==> config.mk <==
export PLATFORM = ihp-sg13g2
export DESIGN_NAME = alu_seq
export DESIGN_NICKNAME = d
export VERILOG_FILES = /design/src/rtl/alu_seq.sv
export SDC_FILE = /design/constraint.sdc
export NUM_CORES = 1
export LEC_CHECK = 0
export BUFFER_PORTS_ARGS = -buffer_cell sg13g2_buf_4
export CORE_ASPECT_RATIO = 1.2
export CORE_UTILIZATION = 55
export CTS_BUF_LIST = sg13g2_buf_8
export CTS_CLUSTER_DIAMETER = 30
export DETAILED_ROUTE_END_ITERATION = 16
export PLACE_DENSITY = 0.74
export SLEW_MARGIN = 25
export SYNTH_ARGS = -nofsm -noshare
export SYNTH_HDL_FRONTEND = slang
export SYNTH_SLANG_ARGS = --single-unit
==> constraint.sdc <==
create_clock -name clk -period 3.2 [get_ports clk]
set_input_delay 0.64 -clock clk [delete_from_list [all_inputs] [get_ports clk]]
set_output_delay 0.64 -clock clk [all_outputs]
set_load 0.05 [all_outputs]
==> src/rtl/alu_seq.sv <==
// alu_seq - handshaked, parameterised ALU placed between register-file read
// and write-back. Single-cycle ops finish at the acceptance edge. MUL, DIV
// and MOD with a non-zero operand2 are iterated one bit per clock.
//
// Ports:
//   clk, rst_n            clock (rising edge), asynchronous active-low reset
//   in_valid / in_ready   operand handshake; in_ready is high only in IDLE
//   alu_sel               8-bit opcode
//   operand1, operand2    WIDTH-bit sources, captured at acceptance
//   out_valid / out_ready result handshake; outputs are held while stalled
//   result, result_hi     low result; MUL high half / DIV-MOD companion
//   flags                 {illegal, divzero, parity, overflow, negative, carry, zero}
`timescale 1ns/1ps
module alu_seq #(
    parameter int WIDTH = 8
) (
    input  logic             clk,
    input  logic             rst_n,
    input  logic             in_valid,
    output logic             in_ready,
    input  logic [7:0]       alu_sel,
    input  logic [WIDTH-1:0] operand1,
    input  logic [WIDTH-1:0] operand2,
    output logic             out_valid,
    input  logic             out_ready,
    output logic [WIDTH-1:0] result,
    output logic [WIDTH-1:0] result_hi,
    output logic [6:0]       flags
);
    localparam logic [7:0] OP_ADD  = 8'h01, OP_SUB  = 8'h02, OP_MUL  = 8'h03;
    localparam logic [7:0] OP_DIV  = 8'h04, OP_INC  = 8'h05, OP_DEC  = 8'h06;
    localparam logic [7:0] OP_MOD  = 8'h07, OP_SHL  = 8'h08, OP_SHR  = 8'h09;
    localparam logic [7:0] OP_AND  = 8'h0A, OP_NAND = 8'h0B, OP_NOR  = 8'h0D;
    localparam logic [7:0] OP_OR   = 8'h0F, OP_XNOR = 8'h10, OP_XOR  = 8'h11;
    localparam logic [7:0] OP_ROL  = 8'h12, OP_ROR  = 8'h13;
    localparam int MSB = WIDTH - 1;
    localparam int CW  = $clog2(WIDTH);
    localparam logic [CW-1:0] LAST = CW'(WIDTH - 1);

    typedef enum logic [1:0] {S_IDLE, S_BUSY, S_DONE} state_t;

    state_t             r_state, w_nextState;
    logic [7:0]         r_op;
    logic [WIDTH-1:0]   r_operand;      // multiplicand for MUL, divisor for DIV/MOD
    logic [2*WIDTH-1:0] r_acc;          // {high half / remainder, multiplier / dividend}
    logic [CW-1:0]      r_cnt;
    logic [WIDTH-1:0]   r_result, r_resultHi;
    logic [6:0]         r_flags;

    logic               w_accept, w_iterative, w_isMul;
    logic [WIDTH:0]     w_sum;
    logic               w_carry, w_ovf, w_illegal, w_divzero;
    logic [WIDTH-1:0]   w_scRes, w_scHi;
    logic [6:0]         w_scFlags;
    logic [WIDTH:0]     w_mulSum, w_remShift, w_trial;
    logic [2*WIDTH-1:0] w_accNext;
    logic [WIDTH-1:0]   w_itRes, w_itHi;
    logic [6:0]         w_itFlags;

    assign w_accept    = in_valid && in_ready;
    assign w_isMul     = (alu_sel == OP_MUL);
    // Division by zero and MUL by zero are resolved in the single-cycle path.
    assign w_iterative = (w_isMul || alu_sel == OP_DIV || alu_sel == OP_MOD) && (operand2 != '0);

    // Results for every op that completes at the acceptance edge, including
    // MUL by zero, DIV/MOD by zero and illegal opcodes.
    always_comb begin
        w_sum     = '0;
        w_scRes   = '0;
        w_scHi    = '0;
        w_carry   = 1'b0;
        w_ovf     = 1'b0;
        w_illegal = 1'b0;
        w_divzero = 1'b0;
        case (alu_sel)
            OP_ADD: begin
                w_sum   = {1'b0, operand1} + {1'b0, operand2};
                w_scRes = w_sum[MSB:0];
                w_carry = w_sum[WIDTH];
                w_ovf   = (operand1[MSB] == operand2[MSB]) && (w_scRes[MSB] != operand1[MSB]);
            end
            OP_SUB: begin
                w_sum   = {1'b0, operand1} - {1'b0, operand2};
                w_scRes = w_sum[MSB:0];
                w_carry = w_sum[WIDTH];
                w_ovf   = (operand1[MSB] != operand2[MSB]) && (w_scRes[MSB] != operand1[MSB]);
            end
            OP_MUL: w_scRes = '0;
            OP_DIV, OP_MOD: begin
                w_scRes   = '1;
                w_scHi    = operand1;
                w_divzero = 1'b1;
            end
            OP_INC: begin
                w_scRes = operand1 + 1'b1;
                w_carry = &operand1;
                w_ovf   = !operand1[MSB] && w_scRes[MSB];
            end
            OP_DEC: begin
                w_scRes = operand1 - 1'b1;
                w_carry = (operand1 == '0);
                w_ovf   = operand1[MSB] && !w_scRes[MSB];
            end
            OP_SHL: begin
                w_scRes = {operand1[MSB-1:0], 1'b0};
                w_carry = operand1[MSB];
            end
            OP_SHR: begin
                w_scRes = {1'b0, operand1[MSB:1]};
                w_carry = operand1[0];
            end
            OP_AND:  w_scRes = operand1 & operand2;
            OP_NAND: w_scRes = ~(operand1 & operand2);
            OP_NOR:  w_scRes = ~(operand1 | operand2);
            OP_OR:   w_scRes = operand1 | operand2;
            OP_XNOR: w_scRes = ~(operand1 ^ operand2);
            OP_XOR:  w_scRes = operand1 ^ operand2;
            OP_ROL: begin
                w_scRes = {operand1[MSB-1:0], operand1[MSB]};
                w_carry = operand1[MSB];
            end
            OP_ROR: begin
                w_scRes = {operand1[0], operand1[MSB:1]};
                w_carry = operand1[0];
            end
            default: w_illegal = 1'b1;
        endcase
        if (w_illegal)
            w_scFlags = 7'b100_0001;
        else
            w_scFlags = {1'b0, w_divzero, ~^w_scRes, w_ovf, w_scRes[MSB], w_carry, (w_scRes == '0)};
    end

    // One iteration step: shift-add multiply (shift right) or restoring
    // division (shift left, trial subtract, keep if non-negative).
    assign w_mulSum   = {1'b0, r_acc[2*WIDTH-1:WIDTH]} + (r_acc[0] ? {1'b0, r_operand} : '0);
    assign w_remShift = r_acc[2*WIDTH-1:WIDTH-1];
    assign w_trial    = w_remShift - {1'b0, r_operand};

    always_comb begin
        if (r_op == OP_MUL)
            w_accNext = {w_mulSum, r_acc[WIDTH-1:1]};
        else if (w_trial[WIDTH])
            w_accNext = {w_remShift[MSB:0], r_acc[WIDTH-2:0], 1'b0};
        else
            w_accNext = {w_trial[MSB:0], r_acc[WIDTH-2:0], 1'b1};
    end

    // The last iteration's outcome is registered directly, so the final
    // step and the transfer to DONE share one edge. MOD swaps the halves.
    always_comb begin
        if (r_op == OP_MOD) begin
            w_itRes = w_accNext[2*WIDTH-1:WIDTH];
            w_itHi  = w_accNext[MSB:0];
        end else begin
            w_itRes = w_accNext[MSB:0];
            w_itHi  = w_accNext[2*WIDTH-1:WIDTH];
        end
        w_itFlags = {2'b00, ~^w_itRes, 1'b0, w_itRes[MSB],
                     (r_op == OP_MUL) && (w_itHi != '0), (w_itRes == '0)};
    end

    always_comb begin
        w_nextState = r_state;
        case (r_state)
            S_IDLE: if (w_accept) w_nextState = w_iterative ? S_BUSY : S_DONE;
            S_BUSY: if (r_cnt == LAST) w_nextState = S_DONE;
            S_DONE: if (out_ready) w_nextState = S_IDLE;
            default: w_nextState = S_IDLE;
        endcase
    end

    always_ff @(posedge clk or negedge rst_n) begin
        if (!rst_n)
            r_state <= S_IDLE;
        else
            r_state <= w_nextState;
    end

    // Operand capture, iteration and result registers.
    always_ff @(posedge clk or negedge rst_n) begin
        if (!rst_n) begin
            r_op       <= '0;
            r_operand  <= '0;
            r_acc      <= '0;
            r_cnt      <= '0;
            r_result   <= '0;
            r_resultHi <= '0;
            r_flags    <= '0;
        end else begin
            case (r_state)
                S_IDLE: begin
                    if (w_accept) begin
                        r_op      <= alu_sel;
                        r_operand <= w_isMul ? operand1 : operand2;
                        r_acc     <= {{WIDTH{1'b0}}, (w_isMul ? operand2 : operand1)};
                        r_cnt     <= '0;
                        if (!w_iterative) begin
                            r_result   <= w_scRes;
                            r_resultHi <= w_scHi;
                            r_flags    <= w_scFlags;
                        end
                    end
                end
                S_BUSY: begin
                    r_acc <= w_accNext;
                    r_cnt <= r_cnt + 1'b1;
                    if (r_cnt == LAST) begin
                        r_result   <= w_itRes;
                        r_resultHi <= w_itHi;
                        r_flags    <= w_itFlags;
                    end
                end
                default: ;
            endcase
        end
    end

    assign in_ready  = (r_state == S_IDLE) && rst_n;
    assign out_valid = (r_state == S_DONE);
    assign result    = r_result;
    assign result_hi = r_resultHi;
    assign flags     = r_flags;
endmodule

After elaboration in Yosys (flattened, before gate mapping)
Index checks and enable logic that the tools add are counted.
{ "totals": {"reg_bits": 60, "input_bits": 28, "elab_cells": 115, "output_inout_bits": 25} }
{ "op_classes": {"bitwise_logic": 6, "muxes": 34, "n_reduce_logical": 30, "eq_ne": 30, "addsub": 7} }
{ "ops": {"columns": ["operator", "count"], "rows": [
  ["$pmux 8 s15", 1],
  ["$mux 8", 12],
  ["$eq 8x4->1 const B", 6],
  ["$mux 16", 3],
  ["$eq 8x3->1 const B", 5],
  ["$eq 8x5->1 const B", 4],
  ["$pmux 16 s2", 1],
  ["$pmux 8 s2", 2],
  ["$mux 7", 4],
  ["$eq 8x2->1 const B", 3],
  ["$logic_not 8->1", 3],
  ["$not 8->8", 3],
  ["$add 8x8->9", 2],
  ["$reduce_or 17->1", 1],
  ["$reduce_bool 8->1", 2],
  ["$reduce_xnor 8->1", 2],
  ["$pmux 7 s2", 1],
  ["$sub 8x8->9", 1],
  ["$sub 9x8->9", 1],
  ["$add 8x1->8 const B", 1],
  ["$and 8x8->8", 1],
  ["$eq 8x1->1 const B", 1],
  ["$logic_and 1x1->1", 8],
  ["$mux 2", 4],
  ["26 further kinds", 35]
]} }

Depth between registers and ports, before layout
Gate-level depths: netlist of run 1.
{ "depth": {"ltp_word": 8, "ltp_mapped": 18, "mapped_depth_nobuf": 12} }

Least setup slack after synthesis of run 1
No wires, ideal clock.
{ "synth_timing": {"path_kind": "input to register", "from": "input alu_sel[3]", "to": "register r_flags[4] (netlist: flags[4])", "setup_time_ns": 0.125, "required_ns": 3.075, "cell_stages": 16, "setup_slack_ns": 0.658, "arrival_time_ns": 2.417, "path_cell_list": "buf_2 -> nor4_2 -> and2_1 -> buf_2 -> mux2_1 -> buf_4 -> a21o_1 -> a221oi_1 -> xor2_1 -> or2_1 -> a21o_1 -> buf_1 -> nand4_1 -> nand4_1 -> nor4_1 -> o21ai_1"} }
{ "synth_between": {"elab_chain_len": 8, "word_cells_on_any_way": 30, "classes_between": "eq/ne: 18; mux: 5; reduce/logical: 7"} }
{ "synth_rtl": {"columns": ["item", "line_no", "source"], "rows": [
  ["start, declared", "21", "input logic [7:0] alu_sel,"],
  ["$eq 8x3->1", "63, 75", null],
  ["$reduce_or 2->1", "75", "case (alu_sel)"],
  ["$pmux 8 s15", "75", null],
  ["$reduce_xnor 8->1", "131", "w_scFlags = {1'b0, w_divzero, ~^w_scRes, w_ovf, w_scRes[MSB], w_carry, (w_scRes == '0)};"],
  ["$mux 7", "128", "if (w_illegal)"],
  ["$mux 7", "198", "if (!w_iterative) begin"],
  ["$mux 7", "193", "if (w_accept) begin"],
  ["$pmux 7 s2", "191", "case (r_state)"],
  ["end signal, assigned", "201", "r_flags <= w_scFlags;"],
  ["end signal, assigned", "211", "r_flags <= w_itFlags;"],
  ["end, declared", "48", "logic [6:0] r_flags;"]
]} }
Several ways; a longest one is shown, not always the timed one. The select of a mux whose other input is x is not followed.
A chain may end at the register's enable or synchronous reset.

Worst setup path after layout of run 1
{ "layout_timing": {"from": "input alu_sel[4]", "to": "register r_flags[4] (netlist: flags[4])"} }
Same word-level chain as after synthesis.

==> results of run 1 <==
final cells by class:
cell class / count / area share [%]
multi-input combinational: 811 / 61.7
sequential: 59 / 21.7
clock inverter: 5 / 0.204
clock buffer: 17 / 3.01
timing repair buffer: 161 / 11.7
inverter: 42 / 1.74
registers in the layout, indices dropped and copies added, names as in the netlist:
register / count
result_hi: 8
result: 7
r_cnt: 3
r_operand: 8
r_op: 8
flags: 7
r_acc: 16
r_state: 2
logic make-up after synthesis:
kind of cell / share of synthesized area (%)
compound gates: 23.4
xor+xnor: 6.07
buf+inv: 10.6
flops: 23.3
mux: 4.12
simple gates: 32.5
final timing paths:
path	from	end	slack (ns)	cells past startpoint
hold / removal	result[6]	result[6]	0.29	2
setup reg to reg	r_operand[0]	flags[4]	0.50	12
max in group asynchronous	rst_n	r_operand[4]	1.49	6
hold reg to reg	result[6]	result[6]	0.29	2
min in group asynchronous	rst_n	result[3]	0.61	1
setup / recovery	alu_sel[4]	flags[4]	0.41	16
power groups by stage:
stage          sequential (mW)  clock [mW]  combinational (mW)
2_1_floorplan             1.20           0               0.527
3_3_place_gp              1.20           0               0.702
3_5_place_dp              1.20           0               0.708
4_1_cts                   1.19       0.618               0.713
5_1_grt                   1.20       0.650               0.783
6_report                  1.19       0.615               0.723
through the flow:
step / power, mW / hold WS [ns] / std cells / utilization [%]
final: 2.53 / 0.288 / 1095 / 59.9
after global routing: 2.63 / 0.301 / 1095 / 59.9
after CTS: 2.52 / 0.290 / 1095 / 59.9
after detailed placement: 1.91 / 0.283 / 1073 / 58.0
after global placement: 1.90 / 0.278 / 1073 / 58.0
after floorplan: 1.73 / 0.272 / 1032 / -
synth_stat cells, types with 3 or more instances:
cell,number
xor2_1,11
nand2_1,106
or2_1,12
and3_1,9
nor2_1,90
nand4_1,25
and2_1,30
inv_1,40
mux2_1,26
dfrbpq_1,59
and4_1,7
nor2b_1,23
xnor2_1,41
a21o_1,20
nor3_1,36
buf_2,22
or3_1,8
nand2b_1,22
nor4_1,14
a22oi_1,32
or4_1,5
buf_4,17
nand3b_1,3
nor3_2,3
buf_1,79
a21oi_1,69
nand3_1,47
a221oi_1,45
o21ai_1,114
or3_2,3
per-layer routing:
| layer | GRT usage [%] | up-vias |
|---|---|---|
| Metal2 | 32.6 | 3659 |
| Metal1 | - | 3789 |
| Metal4 | 1.76 | 14 |
| Metal5 | 0.0630 | - |
| Metal3 | 16.7 | 507 |
tightest hold or removal path, cell delays in order, from the launching register on:
cell,delay (ns)
dfrbpq_1,0.18
nand2_1,0.04
o21ai_1,0.04
==> flow_summary.ini, run 1 <==
[drt]
wl_metal3_um = 12100
wl_metal2_um = 15400
wl_per_cell_um = 28.6
dr.pass1.iters = 4
vias_per_cell = 7.28
drc = 0
ant_nets = 0
route.top_layer_used = Metal5
vias = 7969
routed_wl_um = 31300
drtIter0Drc = 696
routed-wl-metal4_um = 3690

[clock_network]
clk_latency_ns = 0.23
cts_setup_buffers = 0
cts_buffer_depth = 2
cts_buffers = 17
clkTransAtPathRegs_ns = 0.03
clockRootBuffer = buf_8
ctsHoldBuffers = 0
clock_sinks = 59
cts_resized = 0
tritoncts = done
htreeDepth = 4

[synthesis]
synthTopCellsByArea = dfrbpq_1 23%, o21ai_1 8.3%, nand2_1 6.2%
ys_warn_count = 1
syn_inst = 1032
synth_nets = 1060
netlist.area_leader.share_pct = 23.3
avgSynthCellArea_um2 = 12.0
synth_largest_area_cell = dfrbpq_1
ys_seq_area_share_pct = 23.3
synth_flop_cell = dfrbpq_1
syn_area_um2 = 12400
ys_ff_latch = 59
synth.distinct_cells = 39

[global_route]
grtUsageTotal_pct = 12.3
grt_max_degree = 17
gr-total-overflow = 0
grt_pass1_vias = 7142
antenna_found_initial = 0
grt_pass1_wl_um = 48400

[die]
io_pins = 53
core-area_um2 = 22200
taps = 0
die_h_um = 200
initial_core_util_pct = 55.9
std_cell_rows = 43
dieArea_um2 = 34400
die_width_um = 172

[final_layout]
fin_area_um2 = 13300
syn_to_final_growth_pct = 7.18
final_common_cell = o21ai_1
seqCellArea_um2 = 2890
fillers = 1309
antenna_cells = 0
final_nets = 1120
layout_common_cells = 114 x o21ai_1, 106 x nand2_1, 105 x buf_1
drive_gt1_share_pct = 8.31
multi_input_area_um2 = 8220

[flow_run]
maxCapViolCount = 0

[power]
powerDensity_nw_per_um2 = 190
p_int_mw = 1.79
sequentialPowerShare_pct = 47.1
p_comb_share_pct = 28.6
ir_worst_vdd_v = 0.00313
switchingPower_mw = 0.734
p_leak_nw = 606
switching_share_pct = 29.0
p_clk_share_pct = 24.3

[placed_design]
gp_congestion = 0.582
post-dp-hpwl_um = 25500
place_ws_ns = 0.203
placed_area_um2 = 12900
io_buffers = 52

[setup_path]
cpLargestDelayFamily = simple AND/OR/NAND/NOR gates
critPathMaxFanout = 8
cp_slowest_stage_delay_ns = 0.27
cp_data_required_time_ns = 3.30
path_class = in2reg
critPathBufInv = 4
worst_path_max_delay_cell = nand4_1
cp-end-kind = register
worst_ep_arrival_time_ns = 2.89
critPathLaunchType = primary input
cp_cell_sequence = buf_4 -> buf_1 -> or4_1 -> buf_1 -> nor3_1 -> buf_1 -> a22oi_1 -> a21o_1 -> and4_1 -> nand4_1 -> or2_1 -> a21o_1 -> nand4_1 -> nand4_1 -> nor4_1 -> o21ai_1

[min_path]
min_path_type = reg2reg

[timing]
period_needed_ns = 2.79
drv_slew = 0
drv_fanout = 1
timing.final.ws_setup_ns = 0.411
fin_skew_ns = 0.0114
max_slew_margin_pct = 80.0
timing.fmax_mhz = 359
tns_ns = 0
hold_viol_final = 0
rsz0062_at_grt = false
period_share_pct = 87.2
setup_viol = 0
worstMarginPinSlew_ns = 0.500

[status]
outcome = finished, violations left
violations = max-fanout violations
(Power assumes the default switching activity.)
==> run 2: changes to the inputs <==
CORE_ASPECT_RATIO = 1.25   (was 1.2)
PLACE_DENSITY = 0.84   (was 0.74)
==> run 2 against run 1 <==
- the flow still finishes with violations (max-fanout violations)
- fmax increased by 0.28%
- hold slack improved by 0.0023 ns
- total power decreased by 0.11%
- worst setup slack better by 0.0077 ns
- final cell count fell by 0.18%
- clock skew down 0.0048 ns
- combinational power decreased by 0.6%
- die area about the same
- critical endpoint unchanged
==> flow_summary.ini, run 2 (synthesis results as in run 1) <==
[status]
outcome = finished, violations left
violations = max-fanout violations

[placed_design]
place_ws_ns = 0.261
io_buffers = 52
post-dp-hpwl_um = 24700
gp_congestion = 0.575

[power]
powerDensity_nw_per_um2 = 190
p_leak_nw = 625
ir_worst_vdd_v = 0.00541

[global_route]
gr-total-overflow = 0
grt_pass1_wl_um = 47800
grt_pass1_vias = 7338
antenna_found_initial = 0
grt_max_degree = 17
grtUsageTotal_pct = 12.0

[clock_network]
cts_buffer_depth = 2
cts_setup_buffers = 0
ctsHoldBuffers = 0
clockRootBuffer = buf_8
cts_buffers = 17
htreeDepth = 4
clkTransAtPathRegs_ns = 0.03
cts_resized = 0
tritoncts = done
clk_latency_ns = 0.22
clock_sinks = 59

[drt]
wl_metal2_um = 15100
wl_per_cell_um = 28.1
drc = 0
wl_metal3_um = 11800
vias = 8030
drtIter0Drc = 725
vias_per_cell = 7.35
routed-wl-metal4_um = 3790
ant_nets = 0
dr.pass1.iters = 5
routed_wl_um = 30700

[timing]
rsz0062_at_grt = false
setup_viol = 0
drv_fanout = 1
fin_skew_ns = 0.00654
worstMarginPinSlew_ns = 0.632
tns_ns = 0
hold_viol_final = 0
period_share_pct = 86.9
timing.fmax_mhz = 360
drv_slew = 0
timing.final.ws_setup_ns = 0.419
period_needed_ns = 2.78
max_slew_margin_pct = 74.8

[setup_path]
cp_data_required_time_ns = 3.30
cp_slowest_stage_delay_ns = 0.36
worst_path_max_delay_cell = a221oi_1
worst_r2r_path_depth = 12
cp_common_cell = a221oi_1
critPathMaxFanout = 7
worst_ep_arrival_time_ns = 2.88
critPathBufInv = 0
path_class = reg2reg
cp_cell_sequence = nor2b_1 -> a221oi_1 -> a221oi_1 -> o21ai_1 -> mux2_1 -> nor3_1 -> xnor2_1 -> a221oi_1 -> xor2_1 -> xnor2_1 -> mux2_1 -> o21ai_1
cpLargestDelayFamily = compound AO/OA/AOI/OAI gates
rrSetupSlack_ns = 0.42
cp-end-kind = register
regToRegEndpoint = flags[4]
critical_path_depth = 12
critPathLaunchType = register
timing.rr.start = r_operand[0]

[final_layout]
fillers = 1263
syn_to_final_growth_pct = 7.04
regMostFlops = r_acc
layout_common_cells = 114 x o21ai_1, 106 x nand2_1, 105 x buf_1
drive_gt1_share_pct = 8.14
final_common_cell = o21ai_1
antenna_cells = 0
final_nets = 1118
fin_util_pct = 59.7
largest_reg_flops = 16

[die]
die_width_um = 169
taps = 0
initial_core_util_pct = 55.8
std_cell_rows = 44
core-area_um2 = 22300
die_h_um = 203
io_pins = 53
dieArea_um2 = 34400

[min_path]
worstHoldStart = result[6]
hold_depth = 2
min_path_type = reg2reg
worstHoldEndpoint = result[6]

[flow_run]
maxCapViolCount = 0
run 2: cell types whose count changed in the layout (fill, tap and decap cells not counted), sizes merged:
cell	previous run	this run
buf	178	176
run 2: area by class of cell:
type / instances / area (µm²) / share of cell area (%)
timing repair buffer: 159 / 1530 / 11.5
clock buffer: 17 / 401 / 3.01
multi-input combinational: 811 / 8220 / 61.8
clock inverter: 5 / 27.2 / 0.205
sequential: 59 / 2890 / 21.7
inverter: 42 / 232 / 1.75
run 2: how the worst max path moves through the flow:
stage	from	slack [ns]	endpoint
3_5_place_dp	alu_sel[4]	0.26	flags[4]
6_report	r_operand[0]	0.42	flags[4]
4_1_cts	r_operand[0]	0.44	flags[4]
5_1_grt	alu_sel[4]	0.24	flags[4]
2_1_floorplan	alu_sel[3]	0.66	flags[4]
3_3_place_gp	alu_sel[4]	0.33	flags[4]
run 2: stage by stage:
step	instance area, µm²	instances	hold WS, ns	power [mW]
floorplan	12400	1032	0.272	1.73
global placement	12900	1071	0.280	1.89
detailed placement	12900	1071	0.282	1.90
CTS	13300	1093	0.291	2.52
global route	13300	1093	0.309	2.63
finish	13300	1093	0.290	2.52
run 2: worst register-to-register path: stages, from the launching register on:
cell      delay [ns]
dfrbpq_1        0.27
nor2b_1         0.32
a221oi_1        0.14
a221oi_1        0.22
o21ai_1         0.14
mux2_1          0.23
nor3_1          0.23
xnor2_1         0.19
a221oi_1        0.36
xor2_1          0.20
xnor2_1         0.12
mux2_1          0.20
o21ai_1         0.04
run 2: where the power goes:
group | total [mW] | switching [mW] | internal (mW)
combinational | 0.719 | 0.437 | 0.283
sequential | 1.19 | 0.0716 | 1.12
clock | 0.613 | 0.223 | 0.390
run 2: layer usage:
metal	vias up	GRT usage, %	part of all wire [%]
Metal5	-	0	0.098
Metal4	5	1.54	12
Metal3	584	15.8	38
Metal2	3649	32.5	49
Metal1	3792	-	-
==> run 3: changes to the inputs <==
CELL_PAD_IN_SITES_DETAIL_PLACEMENT = 0   (was default)
CELL_PAD_IN_SITES_GLOBAL_PLACEMENT = 2   (was default)
CORE_UTILIZATION = 39   (was 55)
PLACE_DENSITY = 0.94   (was 0.84)
==> run 3 against run 2 <==
- the run still ends with max-fanout violations unresolved
- wire length grew 8.3%
- global-route usage down 2.4 points
- worst setup slack worse by 0.071 ns
- final cell count rose by 0.55%
- highest routed layer unchanged
==> flow_summary.ini, run 3 (synthesis results as in run 1) <==
[global_route]
grt_pass1_vias = 7285
gr-total-overflow = 0
grt_pass1_wl_um = 50700
antenna_found_initial = 0
grtUsageTotal_pct = 9.61
grt_max_degree = 17

[setup_path]
path_class = reg2reg
cp_cell_sequence = nor2b_1 -> a221oi_1 -> a221oi_1 -> o21ai_1 -> mux2_1 -> nor3_1 -> xnor2_1 -> a221oi_1 -> xor2_1 -> xnor2_1 -> mux2_1 -> o21ai_1
critPathLaunchType = register
worst_path_max_delay_cell = a221oi_1
critPathMaxFanout = 7
cp_slowest_stage_delay_ns = 0.38
critPathBufInv = 0
worst_r2r_path_depth = 12
cp_data_required_time_ns = 3.29
cp-end-kind = register
cpLargestDelayFamily = compound AO/OA/AOI/OAI gates
worst_ep_arrival_time_ns = 2.94
critical_path_depth = 12
cp_common_cell = a221oi_1

[timing]
tns_ns = 0
worstMarginPinSlew_ns = 0.599
drv_fanout = 1
period_share_pct = 89.1
timing.fmax_mhz = 351
whs_ns = 0.285
fin_skew_ns = 0.00399
hold_viol_final = 0
max_slew_margin_pct = 76.1
setup_viol = 0
period_needed_ns = 2.85
rsz0062_at_grt = false
drv_slew = 0

[die]
die_h_um = 235
core-area_um2 = 31300
die_width_um = 195
taps = 0
initial_core_util_pct = 39.7
std_cell_rows = 52
io_pins = 53
dieArea_um2 = 45700

[drt]
dr.pass1.iters = 4
vias = 7936
wl_metal3_um = 13000
drc = 0
routed-wl-metal4_um = 3280
wl_per_cell_um = 30.2
ant_nets = 0
wl_metal2_um = 17000
routed_wl_um = 33200
drtIter0Drc = 654
vias_per_cell = 7.22

[clock_network]
htreeDepth = 4
clkTransAtPathRegs_ns = 0.03
clockRootBuffer = buf_8
ctsHoldBuffers = 0
cts_setup_buffers = 0
clock_sinks = 59
tritoncts = done
cts_resized = 0
cts_buffers = 17
cts_buffer_depth = 2
clk_latency_ns = 0.23

[power]
ir_worst_vdd_v = 0.0138
p_clk_share_pct = 24.2
p_int_mw = 1.79
p_leak_nw = 1170
powerDensity_nw_per_um2 = 190
switching_share_pct = 29.1
sequentialPowerShare_pct = 47.1
switchingPower_mw = 0.736
p_comb_share_pct = 28.7

[final_layout]
syn_to_final_growth_pct = 7.37
antenna_cells = 0
largest_reg_flops = 16
drive_gt1_share_pct = 8.01
final_common_cell = o21ai_1
final_nets = 1124
layout_common_cells = 114 x o21ai_1, 112 x buf_1, 106 x nand2_1
regMostFlops = r_acc
fillers = 2066

[min_path]
min_path_type = reg2reg
hold_depth = 2

[placed_design]
gp_congestion = 0.584
io_buffers = 52
post-dp-hpwl_um = 27200

[flow_run]
maxCapViolCount = 0

[status]
violations = max-fanout violations
outcome = finished, violations left
[run 3: cell types whose count changed in the layout (fill, tap and decap cells not counted), sizes merged]
cell / before / now
buf: 176 / 182
[run 3: worst register-to-register path, delay by kind of cell (launching register included)]
kind,cells,stage delay [ns]
compound gates,5,0.98
xor+xnor,3,0.50
flops,1,0.27
mux,2,0.42
simple gates,2,0.54
[run 3: final cells by class]
type                    count  area, µm²  share of cell area, %
multi-input cells         811       8220                   61.6
clock inverters             5       27.2                  0.204
clock buffers              17        401                   3.00
inverters                  42        232                   1.74
repair buffers            165       1580                   11.8
flip-flops and latches     59       2890                   21.7
[run 3: worst paths after layout]
| path | startpoint | endpoint | slack, ns |
|---|---|---|---|
| max in group asynchronous | rst_n | r_acc[11] | 1.86 |
| hold / removal | result_hi[4] | result_hi[4] | 0.29 |
| setup / recovery | r_operand[0] | flags[4] | 0.35 |
| hold reg to reg | result_hi[4] | result_hi[4] | 0.29 |
| min in group asynchronous | rst_n | r_state[0] | 0.63 |
| setup reg to reg | r_operand[0] | flags[4] | 0.35 |
[run 3: through the flow]
step	worst slack, ns	cell area, µm²	power (mW)	std cells	utilization, %
floorplan	0.658	12400	1.73	1032	-
global placement	0.281	12900	1.91	1077	41.2
detailed placement	0.232	12900	1.92	1077	41.2
CTS	0.421	13300	2.53	1099	42.6
global route	0.158	13300	2.64	1099	42.6
finish	0.348	13300	2.53	1099	42.6
[run 3: per-layer routing]
metal | share of wire, % | track usage (%)
Metal2 | 51 | 26.4
Metal4 | 9.9 | 0.960
Metal3 | 39 | 12.9
Metal5 | 0.11 | 0
[run 3: power groups by stage]
stage          combinational (mW)  clock, mW  sequential, mW
2_1_floorplan               0.527          0            1.20
3_3_place_gp                0.714          0            1.20
3_5_place_dp                0.717          0            1.20
4_1_cts                     0.721      0.620            1.19
5_1_grt                     0.786      0.651            1.21
6_report                    0.726      0.612            1.19
